`src/rtl/muldiv_unit_pkg.sv`:
```
// muldiv_unit_pkg
//   Shared CPU definitions for the execute-stage multiply/divide unit:
//   operation encodings, FSM state encodings and the datapath / register-select
//   widths that are common with the register file.
package muldiv_unit_pkg;

    localparam int WIDTH_DEF = 16;  // operand / result width
    localparam int SEL_W_DEF = 4;   // 16 architectural registers
    localparam int CNT_W_DEF = 4;   // clog2(WIDTH_DEF)

    typedef enum logic [1:0] {
        OP_MUL  = 2'b00,  // product[WIDTH-1:0]
        OP_MULH = 2'b01,  // product[2*WIDTH-1:WIDTH]
        OP_DIV  = 2'b10,  // quotient
        OP_REM  = 2'b11   // remainder
    } op_e;

    typedef enum logic [1:0] {
        S_IDLE = 2'b00,
        S_RUN  = 2'b01,
        S_DONE = 2'b10
    } state_e;

endpackage

```
`src/rtl/muldiv_unit.sv`:
```
// muldiv_unit
//   Iterative unsigned multiply/divide unit. Shift-add multiply and restoring
//   divide share one 2*WIDTH accumulator and run one iteration per clock.
//
// Ports
//   clk      rising-edge clock
//   rst      asynchronous active-low reset
//   start    request, sampled only in IDLE
//   op       00 MUL, 01 MULH, 10 DIV, 11 REM
//   selDst   destination register index, captured with start
//   rs, rt   multiplicand/dividend, multiplier/divisor (captured with start)
//   busy     operation in flight (RUN or DONE)
//   done     one-cycle completion pulse
//   divZero  with done: DIV/REM had rt == 0
//   wen      register-file write enable (same as done)
//   selRd    register-file write index, valid with wen
//   rd       register-file write data, valid with wen
//
// Handshake: start is accepted only when busy is low (state IDLE); the unit
// then holds busy high until and including the single cycle in which
// done/wen pulse. A start seen while busy is dropped, never queued.
module muldiv_unit
    import muldiv_unit_pkg::*;
#(
    parameter int WIDTH = WIDTH_DEF,
    parameter int SEL_W = SEL_W_DEF,
    parameter int CNT_W = CNT_W_DEF
) (
    input  logic             clk,
    input  logic             rst,
    input  logic             start,
    input  logic [1:0]       op,
    input  logic [SEL_W-1:0] selDst,
    input  logic [WIDTH-1:0] rs,
    input  logic [WIDTH-1:0] rt,
    output logic             busy,
    output logic             done,
    output logic             divZero,
    output logic             wen,
    output logic [SEL_W-1:0] selRd,
    output logic [WIDTH-1:0] rd
);

    state_e             r_state, w_state_nxt;
    logic [CNT_W-1:0]   r_cnt;
    op_e                r_op;
    logic [SEL_W-1:0]   r_sel;
    logic [WIDTH-1:0]   r_b;      // multiplicand (MUL) or divisor (DIV)
    logic [2*WIDTH-1:0] r_acc;    // MUL: {partial, multiplier}; DIV: {rem, quot}

    logic               r_busy, r_done, r_divzero;
    logic [SEL_W-1:0]   r_sel_rd;
    logic [WIDTH-1:0]   r_rd;

    logic               w_div0;
    logic               w_last;
    logic [WIDTH:0]     w_add_sum;
    logic [WIDTH:0]     w_rem_sh;
    logic [WIDTH:0]     w_trial;
    logic [2*WIDTH-1:0] w_acc_step;
    logic               w_divzero_nxt;
    logic [SEL_W-1:0]   w_sel_nxt;
    logic [WIDTH-1:0]   w_rd_nxt;

    assign w_div0 = op[1] && (rt == '0);
    assign w_last = (r_cnt == CNT_W'(WIDTH - 1));

    // One iteration of either algorithm. The multiply add is WIDTH+1 bits so
    // its carry shifts into the accumulator MSB. The divide compare is also
    // WIDTH+1 bits: the shifted remainder can reach 2*divisor-1.
    assign w_add_sum = {1'b0, r_acc[2*WIDTH-1:WIDTH]} + {1'b0, r_b};
    assign w_rem_sh  = r_acc[2*WIDTH-1:WIDTH-1];
    assign w_trial   = w_rem_sh - {1'b0, r_b};

    always_comb begin
        w_acc_step = r_acc;
        if (!r_op[1]) begin
            if (r_acc[0]) w_acc_step = {w_add_sum, r_acc[WIDTH-1:1]};
            else          w_acc_step = {1'b0, r_acc[2*WIDTH-1:1]};
        end else begin
            if (w_trial[WIDTH]) w_acc_step = {r_acc[2*WIDTH-2:0], 1'b0};
            else                w_acc_step = {w_trial[WIDTH-1:0], r_acc[WIDTH-2:0], 1'b1};
        end
    end

    // State register
    always_ff @(posedge clk or negedge rst) begin
        if (!rst) r_state <= S_IDLE;
        else      r_state <= w_state_nxt;
    end

    // Next-state logic
    always_comb begin
        w_state_nxt = r_state;
        case (r_state)
            S_IDLE:  if (start) w_state_nxt = w_div0 ? S_DONE : S_RUN;
            S_RUN:   if (w_last) w_state_nxt = S_DONE;
            S_DONE:  w_state_nxt = S_IDLE;
            default: w_state_nxt = S_IDLE;
        endcase
    end

    // Output logic: values the registered outputs take on entering DONE.
    always_comb begin
        w_divzero_nxt = 1'b0;
        w_sel_nxt     = '0;
        w_rd_nxt      = '0;
        if (r_state == S_IDLE && start && w_div0) begin
            w_divzero_nxt = 1'b1;
            w_sel_nxt     = selDst;
            w_rd_nxt      = (op_e'(op) == OP_DIV) ? '1 : rs;
        end else if (r_state == S_RUN && w_last) begin
            w_sel_nxt = r_sel;
            case (r_op)
                OP_MUL:  w_rd_nxt = w_acc_step[WIDTH-1:0];
                OP_MULH: w_rd_nxt = w_acc_step[2*WIDTH-1:WIDTH];
                OP_DIV:  w_rd_nxt = w_acc_step[WIDTH-1:0];
                OP_REM:  w_rd_nxt = w_acc_step[2*WIDTH-1:WIDTH];
                default: w_rd_nxt = '0;
            endcase
        end
    end

    // Datapath registers
    always_ff @(posedge clk or negedge rst) begin
        if (!rst) begin
            r_cnt <= '0;
            r_op  <= OP_MUL;
            r_sel <= '0;
            r_b   <= '0;
            r_acc <= '0;
        end else if (r_state == S_IDLE && start) begin
            r_cnt <= '0;
            r_op  <= op_e'(op);
            r_sel <= selDst;
            r_b   <= op[1] ? rt : rs;
            r_acc <= {{WIDTH{1'b0}}, (op[1] ? rs : rt)};
        end else if (r_state == S_RUN) begin
            r_cnt <= r_cnt + 1'b1;
            r_acc <= w_acc_step;
        end
    end

    // Registered outputs
    always_ff @(posedge clk or negedge rst) begin
        if (!rst) begin
            r_busy    <= 1'b0;
            r_done    <= 1'b0;
            r_divzero <= 1'b0;
            r_sel_rd  <= '0;
            r_rd      <= '0;
        end else begin
            r_busy    <= (w_state_nxt != S_IDLE);
            r_done    <= (w_state_nxt == S_DONE);
            r_divzero <= w_divzero_nxt;
            r_sel_rd  <= w_sel_nxt;
            r_rd      <= w_rd_nxt;
        end
    end

    assign busy    = r_busy;
    assign done    = r_done;
    assign wen     = r_done;
    assign divZero = r_divzero;
    assign selRd   = r_sel_rd;
    assign rd      = r_rd;

endmodule

```
`config.mk`:
```
export PLATFORM = asap7
export DESIGN_NAME = muldiv_unit
export DESIGN_NICKNAME = d
export VERILOG_FILES = /design/src/rtl/muldiv_unit_pkg.sv /design/src/rtl/muldiv_unit.sv
export SDC_FILE = /design/constraint.sdc
export NUM_CORES = 1
export LEC_CHECK = 0
export ABC_AREA = 1
export BUFFER_PORTS_ARGS = -buffer_cell BUFx2_ASAP7_75t_R
export CORE_ASPECT_RATIO = 0.7
export CORE_UTILIZATION = 55
export CORNER = WC
export CTS_BUF_LIST = BUFx8_ASAP7_75t_R
export DETAILED_ROUTE_END_ITERATION = 7
export GPL_ROUTABILITY_DRIVEN = 0
export HOLD_SLACK_MARGIN = 10.0
export PLACE_DENSITY = 0.79
export SLEW_MARGIN = 20
export SYNTH_ARGS = -nofsm -noshare
export SYNTH_HDL_FRONTEND = slang
export SYNTH_SLANG_ARGS = --single-unit
```
`constraint.sdc`:
```
# times in ps, capacitances in fF
create_clock -name clk -period 580 [get_ports clk]
set_clock_uncertainty 5 [all_clocks]
set_input_delay 116 -clock clk [delete_from_list [all_inputs] [get_ports clk]]
set_output_delay 116 -clock clk [all_outputs]
set_load 2 [all_outputs]
```
* Word-level counts from Yosys, hierarchy flattened
Index checks and enable logic that the tools add are counted.
** Cells by class
- Mux-type cells :: 20
- Reduce and logical (&&, ||, !) cells :: 11
- Equality and inequality tests :: 7
- Add/sub/neg operators :: 3
** Operator list (count)
- 2-to-1 mux 32 bit :: 5
- 2-to-1 mux 16 bit :: 5
- case mux 16 bit (2 select lines) :: 1
- adder 16 x 16 -> 17 bit :: 1
- subtractor 17 x 16 -> 17 bit :: 1
- zero test 16 bit :: 1
- 2-to-1 mux 4 bit :: 4
- == test 2 bit (second input constant) :: 4
- 2-to-1 mux 2 bit :: 3
- adder 4 x 1 -> 4 bit (second input constant) :: 1
- == test 2 x 1 -> 1 bit (second input constant) :: 2
- == test 4 bit (second input constant) :: 1
- logical AND 1 bit :: 4
- zero test 2 bit :: 2
- case mux 2 bit (2 select lines) :: 1
- nonzero test 2 bit :: 2
- OR reduction 2 bit :: 2
- 2-to-1 mux 1 bit :: 1
** Storage, ports and cells
- Logic and storage cells :: 52
- Flip-flop bits (word level) :: 83
- Bits of input ports :: 41
- Output and inout bits :: 24

* Longest topological paths before layout
Gate-level depths: netlist of run 1.
- Depth after elaboration :: 6
- Depth in mapped cells :: 15
- Gate-level depth less buffers :: 15

* Worst setup path before layout of run 1
Ideal clock, no wire load.
- Path kind :: reg2reg
- Start point :: register r_b[0]
- End point :: register r_rd[13], in the netlist rd[13]
- Arrival :: 584.6 ps
- Setup slack :: -44.9 ps
- Cell stages (with the launch flop) :: 15
- Required time :: 539.7 ps
- Buffers on the path :: 0
- Clock period less this slack :: 624.9 ps
- Library setup time :: 35.3 ps
- Path through :: DFFASRHQNx1 INVx1 NAND2x1 INVx1 FAx1 INVx1 NOR2x1 OAI21x1 OAI21x1 AOI21x1 XOR2x2 NOR2x1 OAI21x1 OAI21x1 NAND2x2
** Between the ends
- Word-level cells in the longest chain between the ends :: 6
- Elaborated cells on any way between the ends :: 8
- Those cells by class :: add/sub (2); mux (6)
** RTL lines
- start, declared :: line muldiv_unit.sv:48 : logic [WIDTH-1:0] r_b;
- start signal, assigned :: line muldiv_unit.sv:136 : r_b <= op[1] ? rt : rs;
- subtractor 17 x 16 -> 17 bit or adder 16 x 16 -> 17 bit (tied branches) :: line muldiv_unit.sv:73, muldiv_unit.sv:71
- 2-to-1 mux 32 bit (on tied branches) :: line muldiv_unit.sv:81, muldiv_unit.sv:78
- 2-to-1 mux 32 bit (*) :: line muldiv_unit.sv:77 : if (!r_op[1]) begin
- case mux 16 bit (2 select lines) (*) :: line muldiv_unit.sv:114 : case (r_op)
- 2-to-1 mux 16 bit (*) :: line muldiv_unit.sv:112 : end else if (r_state == S_RUN && w_last) begin
- 2-to-1 mux 16 bit (*) :: line muldiv_unit.sv:108 : if (r_state == S_IDLE && start && w_div0) begin
- via w_rd_nxt[13] :: line muldiv_unit.sv:63 : logic [WIDTH-1:0] w_rd_nxt;
- end signal, assigned :: line muldiv_unit.sv:157 : r_rd <= w_rd_nxt;
- end, declared :: line muldiv_unit.sv:53 : logic [WIDTH-1:0] r_rd;
Mark *: on every way through the listed nets, which the timed path passes. The rest lies on a longest branch.
A chain may end at the register's enable or synchronous reset.

* Worst setup path after layout of run 1
- Start point :: register r_b[0]
- End point :: register r_acc[18]
** Between the ends
- Word-level cells in the longest chain between the ends :: 5
- Elaborated cells on any way between the ends :: 7
- Those cells by class :: add/sub (2); mux (5)
** RTL lines
- subtractor 17 x 16 -> 17 bit or adder 16 x 16 -> 17 bit (tied branches) :: line muldiv_unit.sv:73, muldiv_unit.sv:71
- 2-to-1 mux 32 bit (on tied branches) :: line muldiv_unit.sv:81, muldiv_unit.sv:78
- 2-to-1 mux 32 bit (*) :: line muldiv_unit.sv:77
- 2-to-1 mux 32 bit (*) :: line muldiv_unit.sv:138 : end else if (r_state == S_RUN) begin
- 2-to-1 mux 32 bit (*) :: line muldiv_unit.sv:132 : end else if (r_state == S_IDLE && start) begin
- end signal, assigned :: line muldiv_unit.sv:137 : r_acc <= {{WIDTH{1'b0}}, (op[1] ? rs : rt)};
- end signal, assigned :: line muldiv_unit.sv:140 : r_acc <= w_acc_step;
- end, declared :: line muldiv_unit.sv:49 : logic [2*WIDTH-1:0] r_acc;
Every way passes the cells marked *; elsewhere a longest branch is shown, timed or not. The select of a mux whose other input is x is not followed.

==> results.json, run 1 <==
{
  "layout_common_cells": "BUFx2, INVx1, AO21x1",
  "die_y_um": 14.1,
  "synth-seq-cells": 82,
  "die_area_um2": 273,
  "syn_inst": 954,
  "ff2ff_setup_slack_ps": 2,
  "clock_tree.buffer_depth": 2,
  "grt_pass1_vias": 7970,
  "core_area_um2": 205,
  "drc": 0,
  "grt_first_pass_wirelength_um": 4180,
  "drv_slew": 0,
  "maxCapViolations": 0,
  "numCtsBuffers": 9,
  "insertion_delay_ps": 80,
  "max_freq_ghz": 1.73,
  "min_path_type": "primary input to asynchronous set/reset pin",
  "outcome": "completed",
  "period_minus_slack_ps": 578,
  "ant_nets": 0,
  "synth_flop_cell": "DFFASRHQNx1",
  "drt-total-wl_um": 2710,
  "grt_setup_unrepaired": "yes",
  "critPathLaunch": "r_b[0]",
  "relSlewSlack_pct": 25.7,
  "layout_commonest_cell": "BUFx2",
  "htreeDepth": 3,
  "finalCritPeriodShare_pct": 99.7,
  "clock-root-buffer": "BUFx8",
  "first_iter_violations": 168,
  "port_buffers": 64,
  "crit_arrival_ps": 616,
  "final_cells": 1227,
  "yosys_warnings": 1,
  "yosysSeqAreaShare_pct": 26.9,
  "grt_max_degree": 60,
  "cts.sinks": 82,
  "hold_slack_ps": 56.6,
  "first_pass_iters": 4,
  "num-fill-cells": 1078,
  "drive_gt1_share_pct": 28.8,
  "syn-cell-area_um2": 116,
  "synth_cell_types": 41,
  "end_kind": "flop",
  "setup_violations": 0,
  "antenna_cells": 0,
  "via_count": 9017,
  "track_usage_pct": 12.3,
  "cts_hold_buf": 0,
  "grt.overflow.total": 0,
  "worstMarginPinSlew_ps": 238,
  "fp.dieW_um": 19.3,
  "rr_startpoint": "r_b[0]",
  "hold_viol_final": 0,
  "start_kind": "flop",
  "cts_tree": "built",
  "synth_area_per_cell_um2": 0.121,
  "fin_nets": 1177,
  "place_hpwl_um": 2140,
  "dp_cells": 1203,
  "crit_required_ps": 618,
  "fp-row-count": 44,
  "clkSlewWorstSetupHoldPaths_ps": 27,
  "start_util_pct": 56.3,
  "synthArstFlopShare_pct": 100,
  "routed_via_density": 7.35,
  "cp_max_fo": 8,
  "routedWlPerCell_um": 2.21,
  "syn2layout_area_growth_pct": 12.4,
  "top_level_ports": 65,
  "worst-setup-path-type": "flop to flop",
  "fin_util_pct": 63.2
}
-- final timing paths --
path | to | cells past startpoint
max | r_acc[18] | 16
min reg2reg | r_cnt[3] | 1
max reg2reg | r_acc[18] | 16
min in group clk | r_sel[0] | 2
min | r_acc[27] | 1
max in group asynchronous | divZero | 2
-- flip-flops by register name, summed over array words and instances (netlist names), 2 cells and up --
signal,count
r_cnt,4
r_acc,32
r_op,2
selRd,4
rd,16
r_b,16
r_sel,4
-- worst max-delay path: stages (launching register included) --
cell and delay (ps):
DFFASRHQNx1 89, INVx1 23, NAND2x1 22, INVx1 22, FAx1 40, INVx1 33, NOR2x1 24, OAI21x1 20
OAI21x1 37, BUFx2 39, NAND2x1 13, AOI21x1 20, BUFx6f 39, OAI21x1 18, AOI21x1 33, NOR2x1 36
OAI22x1 26
-- what timing repair did --
action                                  in CTS  in global routing
pin swaps                                    3                  4
setup buffers                                3                  3
endpoints found under the setup margin       7                 33
cloned                                       0                  0
resized for setup                            0                  1
endpoints found under the hold margin        0                  0
-- cell usage after synthesis, types with 7 or more instances --
master,n,area [um^2]
OAI21x1,94,11.0
NOR2x1,85,7.44
BUFx3,7,0.612
INVx1,138,6.04
NOR3x1,9,1.44
OA211x2,27,3.15
DFFASRHQNx1,82,31.1
BUFx2,43,3.13
XOR2x2,44,7.06
OAI22x1,24,3.50
AO21x1,106,9.27
AND2x2,35,3.06
INVx2,7,0.408
NAND2x1,97,8.49
AOI21x1,67,7.81
OA21x2,11,1.12
XNOR2x2,15,2.41
-- per-layer routing --
metal | track usage, % | part of all wire, % | vias up | routed length [um]
M2 | 31.9 | 37 | 4820 | 994
M5 | 1.56 | 1.7 | 0 | 47
M7 | 0 | 0 | - | 0
M4 | 3.82 | 16 | 67 | 436
M1 | - | - | 3371 | -
M3 | 22.8 | 45 | 759 | 1230
M6 | 0 | 0 | 0 | 0
-- kinds of logic (layout without fill, tap and decap cells) --
| family | Yosys count | in the layout | share of synthesized area, % |
|---|---|---|---|
| fa+ha+maj | 6 | 6 | 0.808 |
| buf+inv | 212 | 316 | 11.0 |
| compound gates | 344 | 344 | 32.8 |
| xor+xnor | 60 | 60 | 8.34 |
| flops | 82 | 82 | 26.9 |
| other cells | 1 | 82 | 0.0379 |
| simple gates | 249 | 249 | 20.1 |
-- area by class of cell --
| cell class | instances | area [um^2] | share of cell area, % |
|---|---|---|---|
| Multi-Input combinational cell | 659 | 71.7 | 55.2 |
| Sequential cell | 82 | 31.1 | 23.9 |
| Timing Repair Buffer | 155 | 12.1 | 9.30 |
| Inverter | 145 | 6.49 | 5.00 |
| Tie cell | 82 | 3.59 | 2.76 |
| Tap cell | 88 | 2.57 | 1.98 |
| Clock buffer | 10 | 1.75 | 1.35 |
| Clock inverter | 6 | 0.598 | 0.461 |
-- through the flow --
stage          setup TNS (ps)  area (um^2)  worst slack, ps
2_1_floorplan            -754          119            -35.9
3_3_place_gp                0          126             8.65
3_5_place_dp            -5.71          126            -2.60
4_1_cts                     0          129            0.394
5_1_grt                  -783          130            -31.9
6_report                    0          130             1.72
Power of run 1 is not shown: default switching activity piles up to over one toggle a cycle in this logic, so the estimate is an artifact.
==> run 2, diff against run 1 <==
MAX_ROUTING_LAYER = M5   (was not set)
==> run 2 against run 1 <==
Against the previous run: first-iteration DRC count increased by 31%; maximum frequency down 0.21%; wire length decreased by 0.44%; non-clock buffer count fell by 4; die area unchanged; critical endpoint is now rd[12].
==> results.json, run 2 (synthesis results as in run 1) <==
{
  "crit_arrival_ps": 622,
  "m4_usage_pct": 3.58,
  "largest_register": "r_acc",
  "antenna_cells": 0,
  "num-fill-cells": 1110,
  "drive_gt1_share_pct": 28.5,
  "fp-row-count": 44,
  "worst-setup-path-type": "flop to flop",
  "insertion_delay_ps": 79,
  "crit_required_ps": 623,
  "numCtsBuffers": 9,
  "drv_slew": 0,
  "max_freq_ghz": 1.73,
  "worstPathCellList": "INVx1, NAND2x1, INVx1, FAx1, INVx1, NOR2x1, OAI21x1, OAI21x1, AOI21x1, XOR2x2, NOR2x1, OAI21x1, NOR2x1, OAI21x1",
  "crit_path_frequent_cell": "OAI21x1",
  "end_kind": "flop",
  "max_stage_delay_ps": 90,
  "period_minus_slack_ps": 579,
  "start_util_pct": 56.3,
  "rr_endpoint": "rd[12]",
  "fp.dieW_um": 19.3,
  "ff2ff_setup_slack_ps": 0.5,
  "drc": 0,
  "multi_input_area_um2": 71.7,
  "cts_tree": "built",
  "wl_m3_um": 1220,
  "outcome": "completed",
  "layout_common_cells": "BUFx2, INVx1, AO21x1",
  "grt.overflow.total": 0,
  "layout_commonest_cell": "BUFx2",
  "worst-path-stages": 14,
  "routed_via_density": 7.39,
  "port_buffers": 64,
  "setup_violations": 0,
  "ff_latch_area_um2": 31.1,
  "syn2layout_area_growth_pct": 12.3,
  "relSlewSlack_pct": 27.9,
  "start_kind": "flop",
  "final_cells": 1223,
  "core_area_um2": 205,
  "hold_viol_final": 0,
  "critical_path_buf_inv_count": 3,
  "grt_setup_unrepaired": "yes",
  "worstMarginPinSlew_ps": 231,
  "cts.sinks": 82,
  "reg2regPathDepth": 14,
  "first_pass_iters": 4,
  "endpoint": "rd[12]",
  "routedWlPerCell_um": 2.21,
  "clkSlewWorstSetupHoldPaths_ps": 28,
  "path_delay_family": "compound AO/OA/AOI/OAI gates",
  "rr_startpoint": "r_b[0]",
  "maxCapViolations": 0,
  "track_usage_pct": 16.0,
  "use_m2_pct": 31.7,
  "top_level_ports": 65,
  "crit_slowest_cell": "DFFASRHQNx1",
  "critPathLaunch": "r_b[0]",
  "min_path_type": "primary input to flop",
  "htreeDepth": 3,
  "clock_tree.buffer_depth": 2,
  "fin_nets": 1173,
  "first_iter_violations": 220,
  "m4WireLength_um": 420,
  "ant_nets": 0,
  "grt_busiest_layer": "M2",
  "m3_usage_pct": 23.1,
  "grt_pass1_vias": 7982,
  "via_count": 9039,
  "finalCritPeriodShare_pct": 99.9,
  "clock-root-buffer": "BUFx8",
  "cp_max_fo": 7,
  "grt_first_pass_wirelength_um": 4170,
  "largest_reg_flops": 32,
  "grt_max_degree": 60,
  "die_area_um2": 273,
  "place_hpwl_um": 2160,
  "dp_cells": 1203,
  "die_y_um": 14.1,
  "drt-total-wl_um": 2700,
  "m2_length_um": 1000
}
[run 2: cell count changes in the layout (fill, tap and decap cells not counted)]
cell / before / now
BUFx2: 141 / 136
BUFx3: 7 / 8
CKINVDCx5p33: 0 / 1
INVx2: 11 / 10
INVx5: 0 / 2
INVx6: 2 / 1
INVx8: 1 / 0
[run 2: how the worst min path moves through the flow]
stage,start,to,slack (ps),cells past startpoint
after floorplan,r_acc[2],r_acc[2],77,1
final,selDst[1],r_sel[1],62,2
after global placement,r_acc[2],r_acc[2],81,1
after global routing,selDst[1],r_sel[1],59,2
after detailed placement,r_acc[3],r_acc[3],82,1
after CTS,selDst[1],r_sel[1],61,2
[run 2: final cells by class]
class	count	area share [%]
Clock buffer	10	1.35
Clock inverter	6	0.618
Inverter	145	5.00
Multi-Input combinational cell	659	55.2
Sequential cell	82	24.0
Tap cell	88	1.98
Tie cell	82	2.76
Timing Repair Buffer	151	9.09
[run 2: per-stage QoR]
stage | hold WS, ps | worst slack, ps | setup TNS (ps) | utilization, % | instance area [um^2]
2_1_floorplan | 77.2 | -35.9 | -754 | - | 119
3_3_place_gp | 81.2 | 7.21 | 0 | 61.6 | 126
3_5_place_dp | 81.7 | -4.32 | -11.3 | 61.6 | 126
4_1_cts | 61.3 | 1.72 | 0 | 62.9 | 129
5_1_grt | 58.5 | -31.1 | -685 | 63.2 | 130
6_report | 62.4 | 0.502 | 0 | 63.2 | 130
[run 2: timing repair]
item                                    4_1_cts  5_1_grt
pin swaps                                     4        6
endpoints found under the setup margin        8       33
hold buffers                                  0        0
resized for setup                             0        2
setup buffers                                 2        0
endpoints found under the hold margin         0        0
[run 2: worst register-to-register path, stage delays in order, from the launching register on]
cell and delay, ps:
DFFASRHQNx1 90, INVx1 24, NAND2x1 23, INVx1 23, FAx1 40, INVx1 35, NOR2x1 25, OAI21x1 20
OAI21x1 33, AOI21x1 39, XOR2x2 87, NOR2x1 31, OAI21x1 29, NOR2x1 22, OAI21x1 22
[run 2: per-layer routing]
metal / part of all wire, % / vias to the layer above
M1: - / 3364
M2: 37 / 4857
M3: 45 / 756
M4: 16 / 62
M5: 2.0 / 0
M6: 0 / 0
M7: 0 / -
Power of run 2 is left out for the same reason.
==> run 3, diff against run 2 <==
ABC_AREA = not set   (was 1)
==> run 3 against run 2 <==
Against the previous run: the flow now finishes with violations (negative setup slack); global-route usage grew 1.4 points; via count rose by 5.1%; cell count down 2.5%; cell area is essentially flat; non-clock buffer count is 83 higher; synthesized area down 5.2%; wire length rose by 7.2%; worst hold slack improved by 2.9 ps; utilization up 3.3 points.
==> results.json, run 3 <==
{
  "track_usage_pct": 17.4,
  "die_y_um": 13.8,
  "antenna_cells": 0,
  "synth.most_common_cell": "INVx1",
  "yosys_warnings": 1,
  "m4WireLength_um": 537,
  "setup_violations": 33,
  "synth_xor_area_share_pct": 7.92,
  "clkSlewWorstSetupHoldPaths_ps": 26,
  "relSlewSlack_pct": 25.3,
  "crit_arrival_ps": 686,
  "synth_area_per_cell_um2": 0.128,
  "routed_via_density": 7.97,
  "fin_ws_ps": -69.3,
  "ant_nets": 0,
  "cts_hold_buf": 0,
  "largest_register": "r_acc",
  "crit_required_ps": 616,
  "first_pass_iters": 4,
  "synth_area_leaders": "DFFASRHQNx1, OA211x2, AO21x1",
  "worstMarginPinSlew_ps": 239,
  "min_path_type": "primary input to flop",
  "m2_length_um": 989,
  "cts_tree": "built",
  "synth_flop_cell": "DFFASRHQNx1",
  "ff_latch_area_um2": 31.1,
  "synth_area_leader_cell": "DFFASRHQNx1",
  "first_iter_violations": 284,
  "p_leak_nw": 1380,
  "max_freq_ghz": 1.54,
  "drv_slew": 0,
  "end_kind": "flop",
  "m4_usage_pct": 4.35,
  "outcome": "complete, but fails checks",
  "finalCritPeriodShare_pct": 112,
  "synth_fa_ha_area_share_pct": 1.81,
  "p_sw_share_pct": 42.2,
  "ff2ff_setup_slack_ps": -69,
  "maxCapViolations": 0,
  "syn-cell-area_um2": 109,
  "fp-row-count": 43,
  "via_count": 9496,
  "grt_setup_unrepaired": "yes",
  "port_buffers": 64,
  "grt_first_pass_wirelength_um": 4420,
  "synth_compound_area_share_pct": 32.2,
  "die_area_um2": 260,
  "synth_comb_area_leader": "compound AO/OA/AOI/OAI gates",
  "drt-total-wl_um": 2890,
  "wl_m3_um": 1310,
  "layout_commonest_cell": "BUFx2",
  "synthArstFlopShare_pct": 100,
  "core_area_um2": 195,
  "clock_tree.buffer_depth": 2,
  "start_kind": "flop",
  "synth-seq-cells": 82,
  "grt.overflow.total": 0,
  "worst-setup-path-type": "flop to flop",
  "yosysSeqAreaShare_pct": 28.4,
  "synth-simple-area-share_pct": 19.4,
  "p_sw_w": 0.000634,
  "routedWlPerCell_um": 2.43,
  "insertion_delay_ps": 79,
  "synth_commonest_cells": "INVx1, DFFASRHQNx1, AO21x1, AND2x2, OA211x2",
  "synth_cell_types": 48,
  "synth.top_cell.area_share_pct": 28.4,
  "start_util_pct": 56.1,
  "fin_nets": 1146,
  "m3_usage_pct": 24.8,
  "hold_viol_final": 0,
  "cts.sinks": 82,
  "top_level_ports": 65,
  "p_comb_share_pct": 77.1,
  "use_m2_pct": 34.5,
  "syn_inst": 858,
  "p_int_w": 0.000868,
  "p_seq_share_pct": 16.7,
  "power.density_nw_per_um2": 11600,
  "stdcell_area_um2": 130,
  "vdd_drop_max_mv": 4.44,
  "grt_busiest_layer": "M2",
  "fp.dieW_um": 18.9,
  "violations": "negative setup slack",
  "multi_input_area_um2": 67.4,
  "layout_common_cells": "BUFx2, INVx1, DFFASRHQNx1, TIEHIx1, AO21x1",
  "p_clk_share_pct": 6.2,
  "clock-root-buffer": "BUFx8",
  "numCtsBuffers": 9,
  "htreeDepth": 3,
  "grt_max_degree": 61,
  "syn2layout_area_growth_pct": 18.4,
  "drive_gt1_share_pct": 45.6,
  "place_hpwl_um": 2230,
  "num-fill-cells": 993,
  "dpl_cell_area_um2": 126,
  "drc": 0,
  "largest_reg_flops": 32,
  "cp_max_fo": 6,
  "period_minus_slack_ps": 649,
  "hold_slack_ps": 65.3,
  "grt_pass1_vias": 8299
}
run 3: cell count changes after synthesis, moves of 27 or more:
cell,previous run,this run
NOR2x1,85,13
OAI21x1,94,23
AOI21x1,67,22
INVx1,138,94
NAND2x1,97,57
OA211x2,27,61
XOR2x2,44,10
AND2x2,35,67
AO21x1,106,74
OR3x1,0,27
run 3: repair_timing:
action	CTS	global route
endpoints found under the setup margin	33	33
pin swaps	29	11
setup buffers	7	5
gates resized for setup	10	1
gates cloned	2	0
run 3: critical path, cell delays in order (launching register included):
cell and delay [ps]:
DFFASRHQNx1 110, INVx2 23, AND2x4 34, FAx1 43, MAJx2 50, OA211x2 43, OA21x2 46, NOR3x2 42
BUFx3 45, OR2x6 43, OR3x1 41, OA211x2 63, OAI22x1 22
run 3: final cells by class:
cell class,count,share of cell area [%]
tap,86,1.93
sequential,82,24.0
inverter,96,3.28
multi-input combinational,598,52.0
clock buffer,9,1.21
clock inverter,5,0.304
tie,82,2.77
timing repair buffer,234,14.5
run 3: per-stage QoR:
stage / setup TNS (ps) / cells / worst slack (ps) / utilization, % / power, W
final: -1675 / 1192 / -69.3 / 66.5 / 0.00150
after detailed placement: -2241 / 1163 / -85.0 / 64.6 / 0.00137
after global placement: -1851 / 1163 / -70.9 / 64.6 / 0.00136
after floorplan: -1776 / 939 / -86.1 / - / 0.00116
after global routing: -2133 / 1192 / -90.8 / 66.5 / 0.00155
after CTS: -1684 / 1186 / -79.6 / 66.2 / 0.00148
run 3: logic make-up (layout without fill, tap and decap cells):
family          count (synthesis)  after routing
simple gates                  230            230
fa+ha+maj                      14             14
other cells                     1             82
compound gates                300            301
xor+xnor                       53             53
buf+inv                       178            344
flops                          82             82
run 3: power groups by stage:
stage	logic (W)	registers, W	clock network, W
after global placement	0.00111	0.000253	0
final	0.00116	0.000252	0.0000929
after detailed placement	0.00112	0.000253	0
after floorplan	0.000929	0.000234	0
after CTS	0.00114	0.000251	0.0000923
after global routing	0.00120	0.000255	0.0000967
run 3: worst paths after layout:
check | start | endpoint | cells past startpoint
min | selDst[1] | selRd[1] | 2
max reg2reg | r_b[0] | r_acc[31] | 12
max | r_b[0] | r_acc[31] | 12
max in group asynchronous | rst | r_b[0] | 2
min reg2reg | r_acc[8] | r_acc[8] | 1
min in group asynchronous | rst | r_sel[2] | 1
run 3: layer usage:
metal | vias up | share of wire (%)
M1 | 3398 | -
M2 | 5075 | 34
M3 | 946 | 45
M4 | 77 | 19
M5 | 0 | 2.0
M6 | 0 | 0
M7 | - | 0
Power figures use the tool's default switching activity.
